### src/rtl/midi_message_tx.sv
// rtl/midi_message_tx.sv - MIDI message serialiser (8N1, LSB first) with running-status suppression
//
// Accepts one MIDI message (status + 0..2 data bytes) per valid/ready handshake
// and shifts it out on MIDI_OUT at MIDI_BAUD.
//
// Ports:
//   sys_clk     system clock, rising edge
//   sys_rst_n   asynchronous active-low reset
//   MIDI_CMD    status byte of the message
//   MIDI_DAT_0  first data byte
//   MIDI_DAT_1  second data byte
//   MSG_VALID   message present on MIDI_CMD / MIDI_DAT_*
//   MSG_READY   idle, a message can be accepted
//   MIDI_OUT    serial line, idle high
//   TX_BUSY     message in progress
//   MSG_ERR     one-cycle strobe: accepted status byte was invalid, message dropped

`timescale 1ns/1ps

module midi_message_tx #(
  parameter int BYTE_W    = 8,
  parameter int SYSCLK_F  = 24000000,
  parameter int MIDI_BAUD = 31250,
  parameter int RS_ENABLE = 1
) (
  input  logic              sys_clk,
  input  logic              sys_rst_n,
  input  logic [BYTE_W-1:0] MIDI_CMD,
  input  logic [BYTE_W-1:0] MIDI_DAT_0,
  input  logic [BYTE_W-1:0] MIDI_DAT_1,
  input  logic              MSG_VALID,
  output logic              MSG_READY,
  output logic              MIDI_OUT,
  output logic              TX_BUSY,
  output logic              MSG_ERR
);

  localparam int BIT_CNT = SYSCLK_F / MIDI_BAUD;
  localparam int TW      = (BIT_CNT > 1) ? $clog2(BIT_CNT) : 1;
  localparam int IW      = (BYTE_W > 1) ? $clog2(BYTE_W) : 1;
  localparam logic [TW-1:0] TMR_LAST = TW'(BIT_CNT - 1);
  localparam logic [IW-1:0] IDX_LAST = IW'(BYTE_W - 1);

  typedef enum logic [2:0] {
    ST_IDLE,
    ST_LOAD,
    ST_START,
    ST_DATA,
    ST_STOP,
    ST_NEXT
  } state_t;

  state_t state_q, state_d;

  logic [BYTE_W-1:0] cmd_q, d0_q, d1_q;
  logic [BYTE_W-1:0] tx_byte_q;   // byte currently on the line
  logic [BYTE_W-1:0] nxt_byte_q;  // byte to load in NEXT
  logic [BYTE_W-1:0] rs_q;        // stored running status, 0 = none
  logic [1:0]        rem_q;       // bytes still to send after tx_byte_q
  logic [TW-1:0]     bit_tmr_q;
  logic [IW-1:0]     bit_idx_q;
  logic              line_q;
  logic              err_q;

  logic       tick;
  logic       is_status, is_chan, is_common, skip_status;
  logic [1:0] n_data;
  logic [3:0] hi_nib, lo_nib;

  assign hi_nib = cmd_q[BYTE_W-1 -: 4];
  assign lo_nib = cmd_q[BYTE_W-5 -: 4];
  assign tick   = (bit_tmr_q == TMR_LAST);

  // Status decode on the latched command: data-byte count and message class
  always_comb begin
    is_status   = cmd_q[BYTE_W-1];
    is_chan     = 1'b0;
    is_common   = 1'b0;
    n_data      = 2'd0;
    if (is_status) begin
      if (hi_nib != 4'hF) begin
        is_chan = 1'b1;
        n_data  = (hi_nib == 4'hC || hi_nib == 4'hD) ? 2'd1 : 2'd2;
      end else begin
        // 0xF0..0xF7 system common, 0xF8..0xFF realtime
        is_common = ~lo_nib[3];
        case (lo_nib)
          4'h1, 4'h3: n_data = 2'd1;
          4'h2:       n_data = 2'd2;
          default:    n_data = 2'd0;
        endcase
      end
    end
    skip_status = (RS_ENABLE != 0) && is_chan && (cmd_q == rs_q);
  end

  // Next-state logic
  always_comb begin
    state_d = state_q;
    case (state_q)
      ST_IDLE:  if (MSG_VALID) state_d = ST_LOAD;
      ST_LOAD:  state_d = is_status ? ST_START : ST_IDLE;
      ST_START: if (tick) state_d = ST_DATA;
      ST_DATA:  if (tick && bit_idx_q == IDX_LAST) state_d = ST_STOP;
      // The NEXT gap only separates bytes of one message; the last stop
      // bit hands straight back to IDLE.
      ST_STOP:  if (tick) state_d = (rem_q != 2'd0) ? ST_NEXT : ST_IDLE;
      ST_NEXT:  state_d = ST_START;
      default:  state_d = ST_IDLE;
    endcase
  end

  always_ff @(posedge sys_clk or negedge sys_rst_n) begin
    if (!sys_rst_n) begin
      state_q    <= ST_IDLE;
      cmd_q      <= '0;
      d0_q       <= '0;
      d1_q       <= '0;
      tx_byte_q  <= '0;
      nxt_byte_q <= '0;
      rs_q       <= '0;
      rem_q      <= 2'd0;
      bit_tmr_q  <= '0;
      bit_idx_q  <= '0;
      line_q     <= 1'b1;
      err_q      <= 1'b0;
    end else begin
      state_q <= state_d;
      err_q   <= (state_q == ST_LOAD) && !is_status;

      // Line is registered from the state, so the start bit appears one
      // cycle after START is entered (two cycles after the accept edge).
      case (state_q)
        ST_START: line_q <= 1'b0;
        ST_DATA:  line_q <= tx_byte_q[bit_idx_q];
        default:  line_q <= 1'b1;
      endcase

      if (state_q == ST_IDLE && MSG_VALID) begin
        cmd_q <= MIDI_CMD;
        d0_q  <= MIDI_DAT_0;
        d1_q  <= MIDI_DAT_1;
      end

      if (state_q == ST_START || state_q == ST_DATA || state_q == ST_STOP)
        bit_tmr_q <= tick ? '0 : bit_tmr_q + 1'b1;
      else
        bit_tmr_q <= '0;

      if (state_q == ST_DATA) begin
        if (tick) bit_idx_q <= bit_idx_q + 1'b1;
      end else begin
        bit_idx_q <= '0;
      end

      if (state_q == ST_LOAD && is_status) begin
        if (skip_status) begin
          tx_byte_q  <= d0_q;
          nxt_byte_q <= d1_q;
          rem_q      <= n_data - 2'd1;
        end else begin
          tx_byte_q  <= cmd_q;
          nxt_byte_q <= d0_q;
          rem_q      <= n_data;
        end
        if (RS_ENABLE != 0) begin
          if (is_chan)        rs_q <= cmd_q;
          else if (is_common) rs_q <= '0;
        end
      end

      // Only d1 can follow the byte loaded here, whichever byte came first
      if (state_q == ST_NEXT) begin
        tx_byte_q  <= nxt_byte_q;
        nxt_byte_q <= d1_q;
        rem_q      <= rem_q - 2'd1;
      end
    end
  end

  assign MSG_READY = (state_q == ST_IDLE);
  assign TX_BUSY   = (state_q != ST_IDLE);
  assign MIDI_OUT  = line_q;
  assign MSG_ERR   = err_q;

endmodule

### config.mk
export PLATFORM = ihp-sg13g2
export DESIGN_NAME = midi_message_tx
export DESIGN_NICKNAME = d
export VERILOG_FILES = /design/src/rtl/midi_message_tx.sv
export SDC_FILE = /design/constraint.sdc
export NUM_CORES = 1
export LEC_CHECK = 0
export ABC_AREA = 1
export BUFFER_PORTS_ARGS = -buffer_cell sg13g2_buf_2
export CORE_MARGIN = 35
export CORE_UTILIZATION = 40
export DETAILED_ROUTE_END_ITERATION = 10
export GPL_ROUTABILITY_DRIVEN = 0
export PLACE_DENSITY = 0.66
export SYNTH_ARGS = -nofsm -noshare
export SYNTH_HDL_FRONTEND = slang
export SYNTH_SLANG_ARGS = --single-unit
### constraint.sdc
create_clock -name sys_clk -period 3.5 [get_ports sys_clk]
set_input_delay 0.35 -clock sys_clk [delete_from_list [all_inputs] [get_ports sys_clk]]
set_output_delay 0.35 -clock sys_clk [all_outputs]
set_load 0.01 [all_outputs]
# Word-level counts from Yosys, hierarchy flattened

Index checks and enable logic that the tools add are counted.

$add $sub $neg: 4
$lt $le $gt $ge: 1
Equality and inequality tests: 19
Mux-type cells: 33
Bitwise operators: 1
Reduce and logical (&&, ||, !) cells: 17

Operators with widths:

| kind                                                | number |
|---|---|
| two-way mux 8 bit                                   | 8 |
| two-way mux 3 bit                                   | 7 |
| two-way mux 10 bit                                  | 2 |
| case mux 3 bit (6 select lines)                     | 1 |
| two-way mux 2 bit                                   | 7 |
| adder 10 x 1 -> 10 bit, second input constant       | 1 |
| equality test 10 bit, second input constant         | 1 |
| != test 2 bit, second input constant                | 5 |
| equality test 3 bit, second input constant          | 3 |
| equality test 4 x 2 -> 1 bit, second input constant | 2 |
| equality test 4 bit, second input constant          | 2 |
| equality test 8 bit                                 | 1 |
| equality test 3 x 2 -> 1 bit, second input constant | 2 |
| nonzero test 2 bit                                  | 3 |
| logical AND 1 bit                                   | 5 |
| two-way mux 1 bit                                   | 5 |
| equality test 4 x 1 -> 1 bit, second input constant | 1 |
| < comparator 3 x 4 -> 1 bit, second input constant  | 1 |
| != test 4 bit, second input constant                | 1 |
| case mux 2 bit (2 select lines)                     | 1 |
| AND reduction 4 bit                                 | 1 |
| subtractor 2 x 1 -> 2 bit, second input constant    | 2 |
| adder 3 x 1 -> 3 bit, second input constant         | 1 |
| binary-select mux 1 bit (select 3 bit)              | 1 |
| other kinds (9)                                     | 11 |

Register bits: 68
Bits of input ports: 27
Output and inout port bits: 4

# Longest topological paths before layout

Gate-level depths: netlist (run 1).

Depth in word-level cells: 9
Gate-level depth with buffers: 9
Mapped depth without buffers: 9

# Worst setup path before layout (run 1)

No wires, ideal clock.

Path kind: register to register
Start point: register cmd_q[1]
End point: register tx_byte_q[6]
Setup time: 0.123 ns
Arrival: 1.058 ns
Required time: 3.377 ns
Path slack: 2.319 ns
Cell stages (with the launch flop): 10
Cell sequence: dfrbpq_1 > inv_8 > a22oi_1 > nand2_1 > nor3_2 > nand2_2 > buf_4 > nand2_2 > nand3_1 > a21oi_1

Cells in the longest elaborated chain, start to end: 5

Ends and longest elaborated chain:

| element                | line | RTL |
|---|---|---|
| from (decl)            | 55   | `logic [BYTE_W-1:0] cmd_q, d0_q, d1_q;` |
| from (signal assigned) | 116  | `cmd_q <= '0;` |
| from (signal assigned) | 140  | `cmd_q <= MIDI_CMD;` |
| equality test 8 bit    | 94   | `skip_status = (RS_ENABLE != 0) && is_chan && (cmd_q == rs_q);` |
| logical AND 1 bit      | 94   |  |
| two-way mux 8 bit      | 157  | `if (skip_status) begin` |
| two-way mux 8 bit      | 156  | `if (state_q == ST_LOAD && is_status) begin` |
| two-way mux 8 bit      | 173  | `if (state_q == ST_NEXT) begin` |
| to (signal assigned)   | 158  | `tx_byte_q <= d0_q;` |
| to (signal assigned)   | 162  | `tx_byte_q <= cmd_q;` |
| to (signal assigned)   | 174  | `tx_byte_q <= nxt_byte_q;` |
| to (decl)              | 56   | `logic [BYTE_W-1:0] tx_byte_q;` |

Every way passes these cells. The select of a mux whose other input is x is not followed.
A chain may end at the register's enable or synchronous reset.

# Worst setup path in the final report (run 1)

Start point: register state_q[2]
End point: register state_q[1]

Cells in the longest elaborated chain, start to end: 3

Ends and longest elaborated chain:

| element                                                    | line | RTL |
|---|---|---|
| from (decl)                                                | 53   | `state_t state_q, state_d;` |
| from (signal assigned)                                     | 128  | `state_q <= state_d;` |
| equality test 3 x 2 -> 1 bit, or another cell as far along | 100  | `case (state_q)` |
| != test 2 bit (no source line)                             | n/a  |  |
| AND reduction 4 bit (no source line)                       | n/a  |  |

Parallel ways exist; a longest one is shown, timed or not.

==> flow_summary_export.csv, run 1 <==
group,metric,value,unit
outcome,status,"complete, but fails checks",
outcome,failed_checks,"fanout limit",
die,rows,31,
setup_path,critPathLaunchType,"flop",
synth,ys_warn_count,1,
timing,timing_max_transition_violations_final,0,
setup_path,worstPathBufferInverterCount,3,
die,die_w,193.3,um
clock_tree,cts_made_buffers,17,
route,num_vias,2701,
clock_tree,postCtsHoldBufs,0,
worst_hold_path,number_of_cells_traversed_by_the_worst_hold_path,3,
setup_path,critical_path.endpoint_type,"flop",
setup_path,worst_path_max_delay_cell,"sg13g2_nor3_1",
synth,mappedNetlistNets,421,
setup_path,crit_path_max_incr_delay,0.33,ns
placed_design,hpwl,8089,um
setup_path,critPathArrivalTime,1.77,ns
synth,yosys.area.top_type_share,54.77,%
synth,ys_types,26,
pwr,total_leakage_power,0.4973,uW
synth,syn-mean-instance-area,15.44,um2
die,initial_utilization,42.24,%
layout,stdcell_count,471,
route,wl_metal4,232,um
synth,synth_top_cells_by_area,"sg13g2_dfrbpq_1 (55%), sg13g2_a21oi_1 (7.0%), sg13g2_nand2_1 (6.9%)",
global_route,maximum_number_of_pins_on_one_net_before_global_route_repair,17,
layout,layout.nets,488,
clock_tree,ctsRootBufferMaster,"sg13g2_buf_4",
clock_tree,clkTransAtPathRegs,0.03,ns
setup_path,path_delay_family,"simple AND/OR/NAND/NOR gates",
placed_design,io_buffers,30,
setup_path,timing.critical_path.cells,"inv_1 -> nor3_1 -> nor2_1 -> inv_1 -> buf_1 -> a21o_1 -> nand3_1 -> nand2_1",
timing,clock-skew-final,0.004821,ns
layout,layout-drive-gt1-share,13.38,%
global_route,grt_antenna_before_repair,0,
pwr,internal_power,1350,uW
die,core_region_area,14400,um2
pwr,share_of_power_burned_in_the_clock_network,36.4,%
clock_tree,clock-sinks,68,
setup_path,rr_worst_depth,8,
synth,synth_seq_area_share,54.77,%
global_route,globalRoute.totalOverflow,0,
timing,worstMarginPinSlew,0.3861,ns
timing,maxSlewHeadroom,84.60,%
setup_path,instance_count_on_the_critical_path,8,
setup_path,worst_path_most_repeated_cell,"sg13g2_inv_1",
pwr,vdd_drop_max,2.306,mV
pwr,p_seq_share,62.3,%
global_route,grt.total_usage,3.881,%
timing,finalSetupViolCount,0,
synth,ys_seq_elements,68,
clock_tree,cts_tree,"built",
die,num_io_pins,31,
clock_tree,clock_path_buffers,2,
die,fp.dieH,193.3,um
layout,diodes,0,
pwr,p_sw_share,14.83,%
route,route.metal3.wl,4835,um
route,routed_wire_length_per_instance,21.91,um
clock_tree,clock_latency,0.33,ns
timing,unrepaired_setup_endpoints_after_global_routing,"false",
timing,number_of_max_fanout_violations_in_the_final_report,1,
timing,setup_ws,1.939,ns
route,drc,0,
pwr,net-switching-power,235.1,uW
clock_tree,cts_setup_buffers,0,
route,viasPerCell,5.735,
route,dr.pass1.iters,4,
clock_tree,cts-resized-gates,0,
timing,report.final.hold_viol_count,0,
route,drt_first_iter_violations,128,
timing,min_period_over_period,44.59,%
setup_path,worstPathRequired,3.71,ns
global_route,grt_first_pass_wirelength,16640,um
timing,layout_min_cycle_time,1.561,ns
run,drv_cap,0,
clock_tree,cts_htree_levels,4,
synth,syn-instance-count,394,
setup_path,path_type_of_the_worst_setup_path,"flop to flop",
pwr,p_comb_share,1.3,%
route,detail_route.wirelength.metal2,5253,um
synth,synth.largest_area_cell,"sg13g2_dfrbpq_1",
timing,fin_tns_setup,0,ns
route,ant_nets,0,
layout,synthToLayoutAreaGrowth,13.84,%
pwr,power_density,229.0,nW/um2
setup_path,critical_path_peak_fanout,7,
timing,fmax,640.7,MHz
placed_design,placement.setup.worst_slack,1.967,ns
placed_design,place.detailed.instances,442,
synth,synth.cell_area,6082,um2
die,taps,0,
global_route,first_global_vias,2776,
die,fp.dieArea,37370,um2
route,finalWirelength,10320,um
worst_hold_path,min-delay-path-class,"input port to flop",
-- cells by family (layout without fill, tap and decap cells) --
logic type,after synthesis,count (layout),share of synthesized area [%]
simple gates,188,188,25.72
flops,68,68,54.77
compound gates,65,65,9.962
buf+inv,63,140,6.742
mux,7,7,2.088
xor+xnor,3,3,0.7160
-- per-layer routing --
layer	share of wire [%]	global-route usage (%)
Metal4	2.2	0
Metal2	51	9.176
Metal3	47	6.602
Metal5	0	0
-- through the flow --
stage | hold slack [ns] | power (uW) | area [um2] | utilization, %
2_1_floorplan | 0.2579 | 997.3 | 6082 | -
3_3_place_gp | 0.2698 | 1017 | 6467 | 44.91
3_5_place_dp | 0.2709 | 1018 | 6467 | 44.91
4_1_cts | 0.1817 | 1597 | 6924 | 48.08
5_1_grt | 0.1733 | 1630 | 6924 | 48.08
6_report | 0.1972 | 1586 | 6924 | 48.08
-- power by group through the flow --
stage	clock network [uW]	logic, uW	registers (uW)
2_1_floorplan	0	0.143	997
3_3_place_gp	0	20.9	997
3_5_place_dp	0	21.4	997
4_1_cts	589	21.5	987
5_1_grt	621	22.9	986
6_report	577	21.2	987
-- area by class of cell --
type | instances | area, um2
Sequential cell | 68 | 3331
Inverter | 53 | 319.3
Fill cell | 877 | 7475
Multi-Input combinational cell | 263 | 2341
Clock buffer | 17 | 391.9
Clock inverter | 12 | 65.32
Timing Repair Buffer | 58 | 475.4
-- state kept, by name, summed over array words and instances (netlist names), 2 cells and up --
signal	count
bit_idx_q	3
bit_tmr_q	10
cmd_q	8
d0_q	8
d1_q	8
nxt_byte_q	8
rem_q	2
rs_q	8
state_q	3
tx_byte_q	8
-- synth_stat cells --
cell	instances
sg13g2_a21o_1	1
sg13g2_a21oi_1	47
sg13g2_a221oi_1	1
sg13g2_a22oi_1	4
sg13g2_buf_1	6
sg13g2_buf_2	2
sg13g2_buf_4	2
sg13g2_dfrbpq_1	68
sg13g2_inv_1	48
sg13g2_inv_2	1
sg13g2_inv_4	3
sg13g2_inv_8	1
sg13g2_mux2_1	7
sg13g2_nand2_1	58
sg13g2_nand2_2	6
sg13g2_nand2b_1	11
sg13g2_nand3_1	42
sg13g2_nand4_1	1
sg13g2_nor2_1	47
sg13g2_nor2_2	1
sg13g2_nor2b_1	2
sg13g2_nor3_1	13
sg13g2_nor3_2	4
sg13g2_nor4_1	3
sg13g2_o21ai_1	12
sg13g2_xnor2_1	3
-- worst min-delay path, delay by kind of cell --
family | cells | cell delay, ns
AOI/OAI and AO/OA | 1 | 0.03
buffers and inverters | 1 | 0.06
and+or+nand+nor | 1 | 0.06
-- path summary, 6_finish.rpt --
path	start	to	slack, ns
max	state_q[2]	state_q[1]	1.94
min	MIDI_CMD[2]	cmd_q[2]	0.20
max reg2reg	state_q[2]	state_q[1]	1.94
min reg2reg	bit_tmr_q[0]	bit_tmr_q[0]	0.28
max in group asynchronous	sys_rst_n	bit_tmr_q[8]	2.33
min in group asynchronous	sys_rst_n	d1_q[5]	0.23
-- layout by cell type, fill, tap and decap left out, drive strengths merged --
master and n:
mux2 7, nor4 3, dfrbpq 68, nand4 1, nor2 48, a22oi 4
a21o 1, inv 65, nor2b 2, nor3 17, nand2 64, nand3 42
buf 75, o21ai 12, nand2b 11, xnor2 3, a221oi 1, a21oi 47
(Power assumes the default switching activity.)
==> run 2, diff against run 1 <==
==> constraint.sdc (replaced) <==
create_clock -name sys_clk -period 1.6 [get_ports sys_clk]
set_input_delay 0.16 -clock sys_clk [delete_from_list [all_inputs] [get_ports sys_clk]]
set_output_delay 0.16 -clock sys_clk [all_outputs]
set_load 0.01 [all_outputs]
==> run 2 against run 1 <==
The flow still finishes with violations (fanout limit). Non-clock buffer count up 31. Clock skew rose by 0.0045 ns. Register-to-register slack lost 1.7 ns. Cell count is 6.6% higher. First-iteration DRC count down 35%. Hold slack worse by 0.18 ns. Die area did not move. Utilization grew 3.1 points. Largest power group unchanged. Highest routed layer unchanged.
==> flow_summary_export.csv, run 2 (same netlist as run 1, synthesis figures left out) <==
group,metric,value,unit
setup_path,worstPathRequired,1.82,ns
clock_tree,clock_path_buffers,2,
die,taps,0,
run,drv_cap,0,
global_route,grt_first_pass_wirelength,16870,um
timing,worstMarginPinSlew,0.3513,ns
worst_hold_path,holdPathEnd,"cmd_q[7]",
setup_path,critPathLaunchType,"flop",
placed_design,place.detailed.instances,450,
die,rows,31,
clock_tree,clkTransAtPathRegs,0.03,ns
timing,min_period_over_period,84.77,%
layout,max_flop_register,"bit_tmr_q",
timing,number_of_max_fanout_violations_in_the_final_report,1,
route,finalWirelength,10790,um
setup_path,critical_path_peak_fanout,8,
layout,final_cell_mix,"sg13g2_dfrbpq_1 (68), sg13g2_inv_1 (60), sg13g2_nand2_1 (58)",
global_route,first_global_vias,2929,
clock_tree,cts-resized-gates,0,
timing,fin_tns_setup,0,ns
clock_tree,cts_tree,"built",
setup_path,critical_path.endpoint_type,"flop",
global_route,grt_antenna_before_repair,0,
route,detail_route.wirelength.metal2,5371,um
worst_hold_path,min-delay-path-class,"input port to flop",
layout,layout-drive-gt1-share,12.75,%
placed_design,io_buffers,30,
outcome,status,"complete, but fails checks",
route,dr.pass1.iters,4,
timing,layout_min_cycle_time,1.356,ns
clock_tree,cts_htree_levels,4,
worst_hold_path,beginning_of_the_worst_hold_path,"MIDI_CMD[7]",
layout,final_core_utilization,51.15,%
setup_path,path_type_of_the_worst_setup_path,"flop to flop",
setup_path,r2r_slack,0.24,ns
pwr,vdd_drop_max,9.275,mV
setup_path,timing.rr.end,"nxt_byte_q[1]",
layout,layout.nets,519,
clock_tree,clock_latency,0.34,ns
clock_tree,cts_setup_buffers,0,
outcome,failed_checks,"fanout limit",
timing,report.final.hold_viol_count,0,
timing,clock-skew-final,0.009317,ns
die,core_region_area,14400,um2
route,ant_nets,0,
setup_path,worst_r2r_startpoint,"state_q[0]",
placed_design,hpwl,8186,um
route,wl_metal4,247,um
die,fp.dieH,193.3,um
setup_path,critPathArrivalTime,1.58,ns
timing,maxSlewHeadroom,85.99,%
setup_path,rr_worst_depth,7,
route,routed_wire_length_per_instance,21.50,um
global_route,maximum_number_of_pins_on_one_net_before_global_route_repair,17,
route,viasPerCell,5.717,
layout,stdcell_count,502,
layout,most_common_cell_after_layout_fill_and_taps_aside,"sg13g2_dfrbpq_1",
route,drt_first_iter_violations,83,
global_route,grt.total_usage,3.938,%
route,route.metal3.wl,5172,um
pwr,power_density,476.2,nW/um2
route,num_vias,2870,
layout,diodes,0,
worst_hold_path,number_of_cells_traversed_by_the_worst_hold_path,3,
timing,timing_max_transition_violations_final,0,
timing,fmax,737.3,MHz
clock_tree,ctsRootBufferMaster,"sg13g2_buf_4",
global_route,globalRoute.totalOverflow,0,
clock_tree,cts_made_buffers,17,
die,fp.dieArea,37370,um2
clock_tree,clock-sinks,68,
timing,unrepaired_setup_endpoints_after_global_routing,"false",
die,num_io_pins,31,
timing,finalSetupViolCount,0,
layout,synthToLayoutAreaGrowth,21.09,%
route,drc,0,
layout,largest_register_ffs,10,
die,initial_utilization,42.24,%
pwr,total_leakage_power,0.4838,uW
die,die_w,193.3,um
## run 2: cell count changes in the layout (fill, tap and decap cells not counted), sizes merged
cell / change
dlygate4sd3: +23
buf: +8
## run 2: report_power, final
part	total, uW	internal, uW	switching (uW)
clock network	1260	775	489
logic	83.7	50.9	32.7
registers	2160	2160	0
total	3510	2990	521
## run 2: final cells by class
class | instances | area, um2
flip-flops and latches | 68 | 3331
repair buffers | 89 | 916.3
clock inverters | 12 | 65.32
fillers | 823 | 7034
multi-input cells | 263 | 2341
clock buffers | 17 | 391.9
inverters | 53 | 319.3
## run 2: repair_timing
action	4_1_cts	5_1_grt
hold buffers	13	10
endpoints found under the hold margin	13	11
setup endpoints to repair	0	0
## run 2: critical path: stages (launching register included)
cell,delay (ns)
sg13g2_dfrbpq_1,0.20
sg13g2_inv_1,0.10
sg13g2_nor4_1,0.32
sg13g2_nor2_1,0.11
sg13g2_inv_1,0.14
sg13g2_buf_1,0.20
sg13g2_nand3_1,0.13
sg13g2_nand2_1,0.04
## run 2: how the worst max path moves through the flow
| stage | cells after the start | slack [ns] | startpoint | to |
|---|---|---|---|---|
| finish | 7 | 0.24 | state_q[0] | nxt_byte_q[1] |
| global route | 7 | 0.06 | state_q[0] | nxt_byte_q[1] |
| CTS | 7 | 0.24 | state_q[0] | nxt_byte_q[1] |
| detailed placement | 7 | 0.26 | state_q[0] | nxt_byte_q[1] |
| global placement | 7 | 0.23 | state_q[0] | nxt_byte_q[1] |
| floorplan | 9 | 0.42 | cmd_q[1] | tx_byte_q[6] |
## run 2: stage by stage
stage | total power [uW] | area [um2] | setup WS, ns | hold slack, ns
floorplan | 2182 | 6082 | 0.4192 | 0.2570
global placement | 2229 | 6532 | 0.2286 | 0.2683
detailed placement | 2230 | 6532 | 0.2557 | 0.2741
CTS | 3519 | 7201 | 0.2393 | 0.00002057
global route | 3613 | 7365 | 0.06232 | 0.01546
finish | 3507 | 7365 | 0.2437 | 0.01748
## run 2: metal layers
metal   share of wire, %  GRT usage (%)  vias to the layer above
Metal3                48          7.209                       43
Metal1                 -              -                     1553
Metal2                50          8.668                     1274
Metal5                 0              0                        -
Metal4               2.3              0                        0
==> run 3, diff against run 2 <==
==> constraint.sdc (replaced) <==
create_clock -name sys_clk -period 1.4 [get_ports sys_clk]
set_input_delay 0.14 -clock sys_clk [delete_from_list [all_inputs] [get_ports sys_clk]]
set_output_delay 0.14 -clock sys_clk [all_outputs]
set_load 0.01 [all_outputs]
==> run 3 against run 2 <==
The flow still finishes with violations (fanout limit). Clock power up 14%. Die area unchanged. Total power up 14%. First-iteration DRC count up 110%.
==> flow_summary_export.csv, run 3 (same netlist as run 1, synthesis figures left out) <==
group,metric,value,unit
outcome,status,"complete, but fails checks",
outcome,failed_checks,"fanout limit",
layout,largest_register_ffs,10,
timing,report.final.hold_viol_count,0,
die,initial_utilization,42.24,%
pwr,net-switching-power,594.6,uW
die,rows,31,
clock_tree,clkTransAtPathRegs,0.03,ns
setup_path,critical_path_peak_fanout,8,
global_route,globalRoute.totalOverflow,0,
placed_design,io_buffers,30,
pwr,vdd_drop_max,9.012,mV
placed_design,place.detailed.instances,448,
timing,timing_max_transition_violations_final,0,
global_route,grt.total_usage,4.124,%
timing,layout_min_cycle_time,1.284,ns
clock_tree,cts-resized-gates,0,
die,die_w,193.3,um
pwr,p_seq_share,61.6,%
setup_path,worst_r2r_startpoint,"cmd_q[7]",
pwr,p_comb_share,2.5,%
die,taps,0,
timing,fin_tns_setup,0,ns
timing,worstMarginPinSlew,0.2731,ns
layout,synthToLayoutAreaGrowth,21.66,%
layout,final_core_utilization,51.39,%
pwr,internal_power,3414,uW
global_route,first_global_vias,2962,
global_route,grt_antenna_before_repair,0,
setup_path,cp-startpoint,"cmd_q[7]",
setup_path,critPathLaunchType,"flop",
route,drt_first_iter_violations,175,
clock_tree,cts_made_buffers,17,
clock_tree,clock-sinks,68,
setup_path,worstPathRequired,1.61,ns
timing,min_period_over_period,91.73,%
worst_hold_path,min-delay-path-class,"input port to asynchronous set/reset pin",
pwr,share_of_power_burned_in_the_clock_network,36.0,%
die,num_io_pins,31,
run,drv_cap,0,
layout,stdcell_count,502,
clock_tree,clock_latency,0.33,ns
route,ant_nets,0,
timing,number_of_max_fanout_violations_in_the_final_report,1,
layout,most_common_cell_after_layout_fill_and_taps_aside,"sg13g2_dfrbpq_1",
die,fp.dieH,193.3,um
setup_path,crit_path_max_incr_delay,0.25,ns
timing,clock-skew-final,0.004477,ns
route,finalWirelength,10980,um
timing,finalSetupViolCount,0,
layout,max_flop_register,"bit_tmr_q",
placed_design,dpl_cell_area,6535,um2
timing,fmax,778.7,MHz
setup_path,path_type_of_the_worst_setup_path,"flop to flop",
route,viasPerCell,5.767,
route,num_vias,2895,
route,dr.pass1.iters,4,
route,drc,0,
placed_design,hpwl,8232,um
layout,finish.instance_area,7399,um2
die,fp.dieArea,37370,um2
pwr,total_leakage_power,0.4789,uW
pwr,power_density,541.8,nW/um2
setup_path,critPathArrivalTime,1.50,ns
clock_tree,clock_path_buffers,2,
setup_path,worst_path_max_delay_cell,"sg13g2_dfrbpq_1",
die,core_region_area,14400,um2
route,routed_wire_length_per_instance,21.86,um
clock_tree,ctsRootBufferMaster,"sg13g2_buf_4",
global_route,maximum_number_of_pins_on_one_net_before_global_route_repair,17,
layout,diodes,0,
timing,maxSlewHeadroom,89.11,%
layout,final_cell_mix,"sg13g2_dfrbpq_1 (68), sg13g2_inv_1 (60), sg13g2_nand2_1 (58)",
layout,layout.nets,519,
layout,layout-drive-gt1-share,13.75,%
clock_tree,cts_htree_levels,4,
pwr,p_sw_share,14.83,%
clock_tree,cts_tree,"built",
global_route,grt_first_pass_wirelength,17780,um
setup_path,timing.critical_path.cells,"nand2_1 -> nor3_2 -> nor3_2 -> nand2_2 -> buf_1 -> nand3_1 -> nand3_1 -> nand2_1",
setup_path,critical_path.endpoint_type,"flop",
-- run 3: what timing repair did --
action                                 CTS  global route
setup buffers                            0             1
setup endpoints to repair                0             5
endpoints found under the hold margin   24             0
hold buffers                            24             0
-- run 3: worst paths after layout --
kind	slack [ns]	endpoint	cells past startpoint
min in group sys_clk	0.14	state_q[0]	5
max in group asynchronous	0.90	bit_idx_q[1]	3
worst max register to register	0.12	nxt_byte_q[6]	8
worst min register to register	0.28	bit_tmr_q[0]	1
worst min-delay path	0.04	d1_q[3]	1
worst max-delay path	0.12	nxt_byte_q[6]	8
-- run 3: through the flow --
stage | power (uW) | hold WS, ns | setup slack, ns
after floorplan | 2493 | 0.2370 | 0.2192
after global placement | 2548 | 0.2683 | 0.1624
after detailed placement | 2549 | 0.2743 | 0.1199
after CTS | 4041 | 0.03194 | 0.1116
after global routing | 4116 | 0.03105 | -0.003507
final | 4009 | 0.04300 | 0.1158
-- run 3: metal layers --
metal | share of wire, % | vias to the layer above | GRT usage, % | wire [um]
Metal1 | - | 1548 | - | -
Metal5 | 0 | - | 0 | 0
Metal2 | 52 | 1289 | 10.06 | 5676
Metal3 | 46 | 58 | 6.714 | 5059
Metal4 | 2.2 | 0 | 0.07076 | 239
-- run 3: critical path, delay by kind of cell (launching register included) --
| kind | cells | cell delay, ns |
|---|---|---|
| AND/OR/NAND/NOR | 7 | 0.76 |
| flip-flops | 1 | 0.25 |
| buffers and inverters | 1 | 0.15 |
-- run 3: layout make-up --
class	instances	area, um2
Sequential cell	68	3331
Timing Repair Buffer	89	950.7
Clock buffer	17	391.9
Fill cell	841	7000
Multi-Input combinational cell	263	2341
Inverter	53	319.3
Clock inverter	12	65.32
-- run 3: power by group through the flow --
stage	combinational, uW	sequential (uW)	clock, uW
after floorplan	0.305	2490	0
after global placement	56.5	2490	0
after detailed placement	57.5	2490	0
after CTS	98.1	2470	1480
after global routing	106	2470	1550
final	98.7	2470	1440
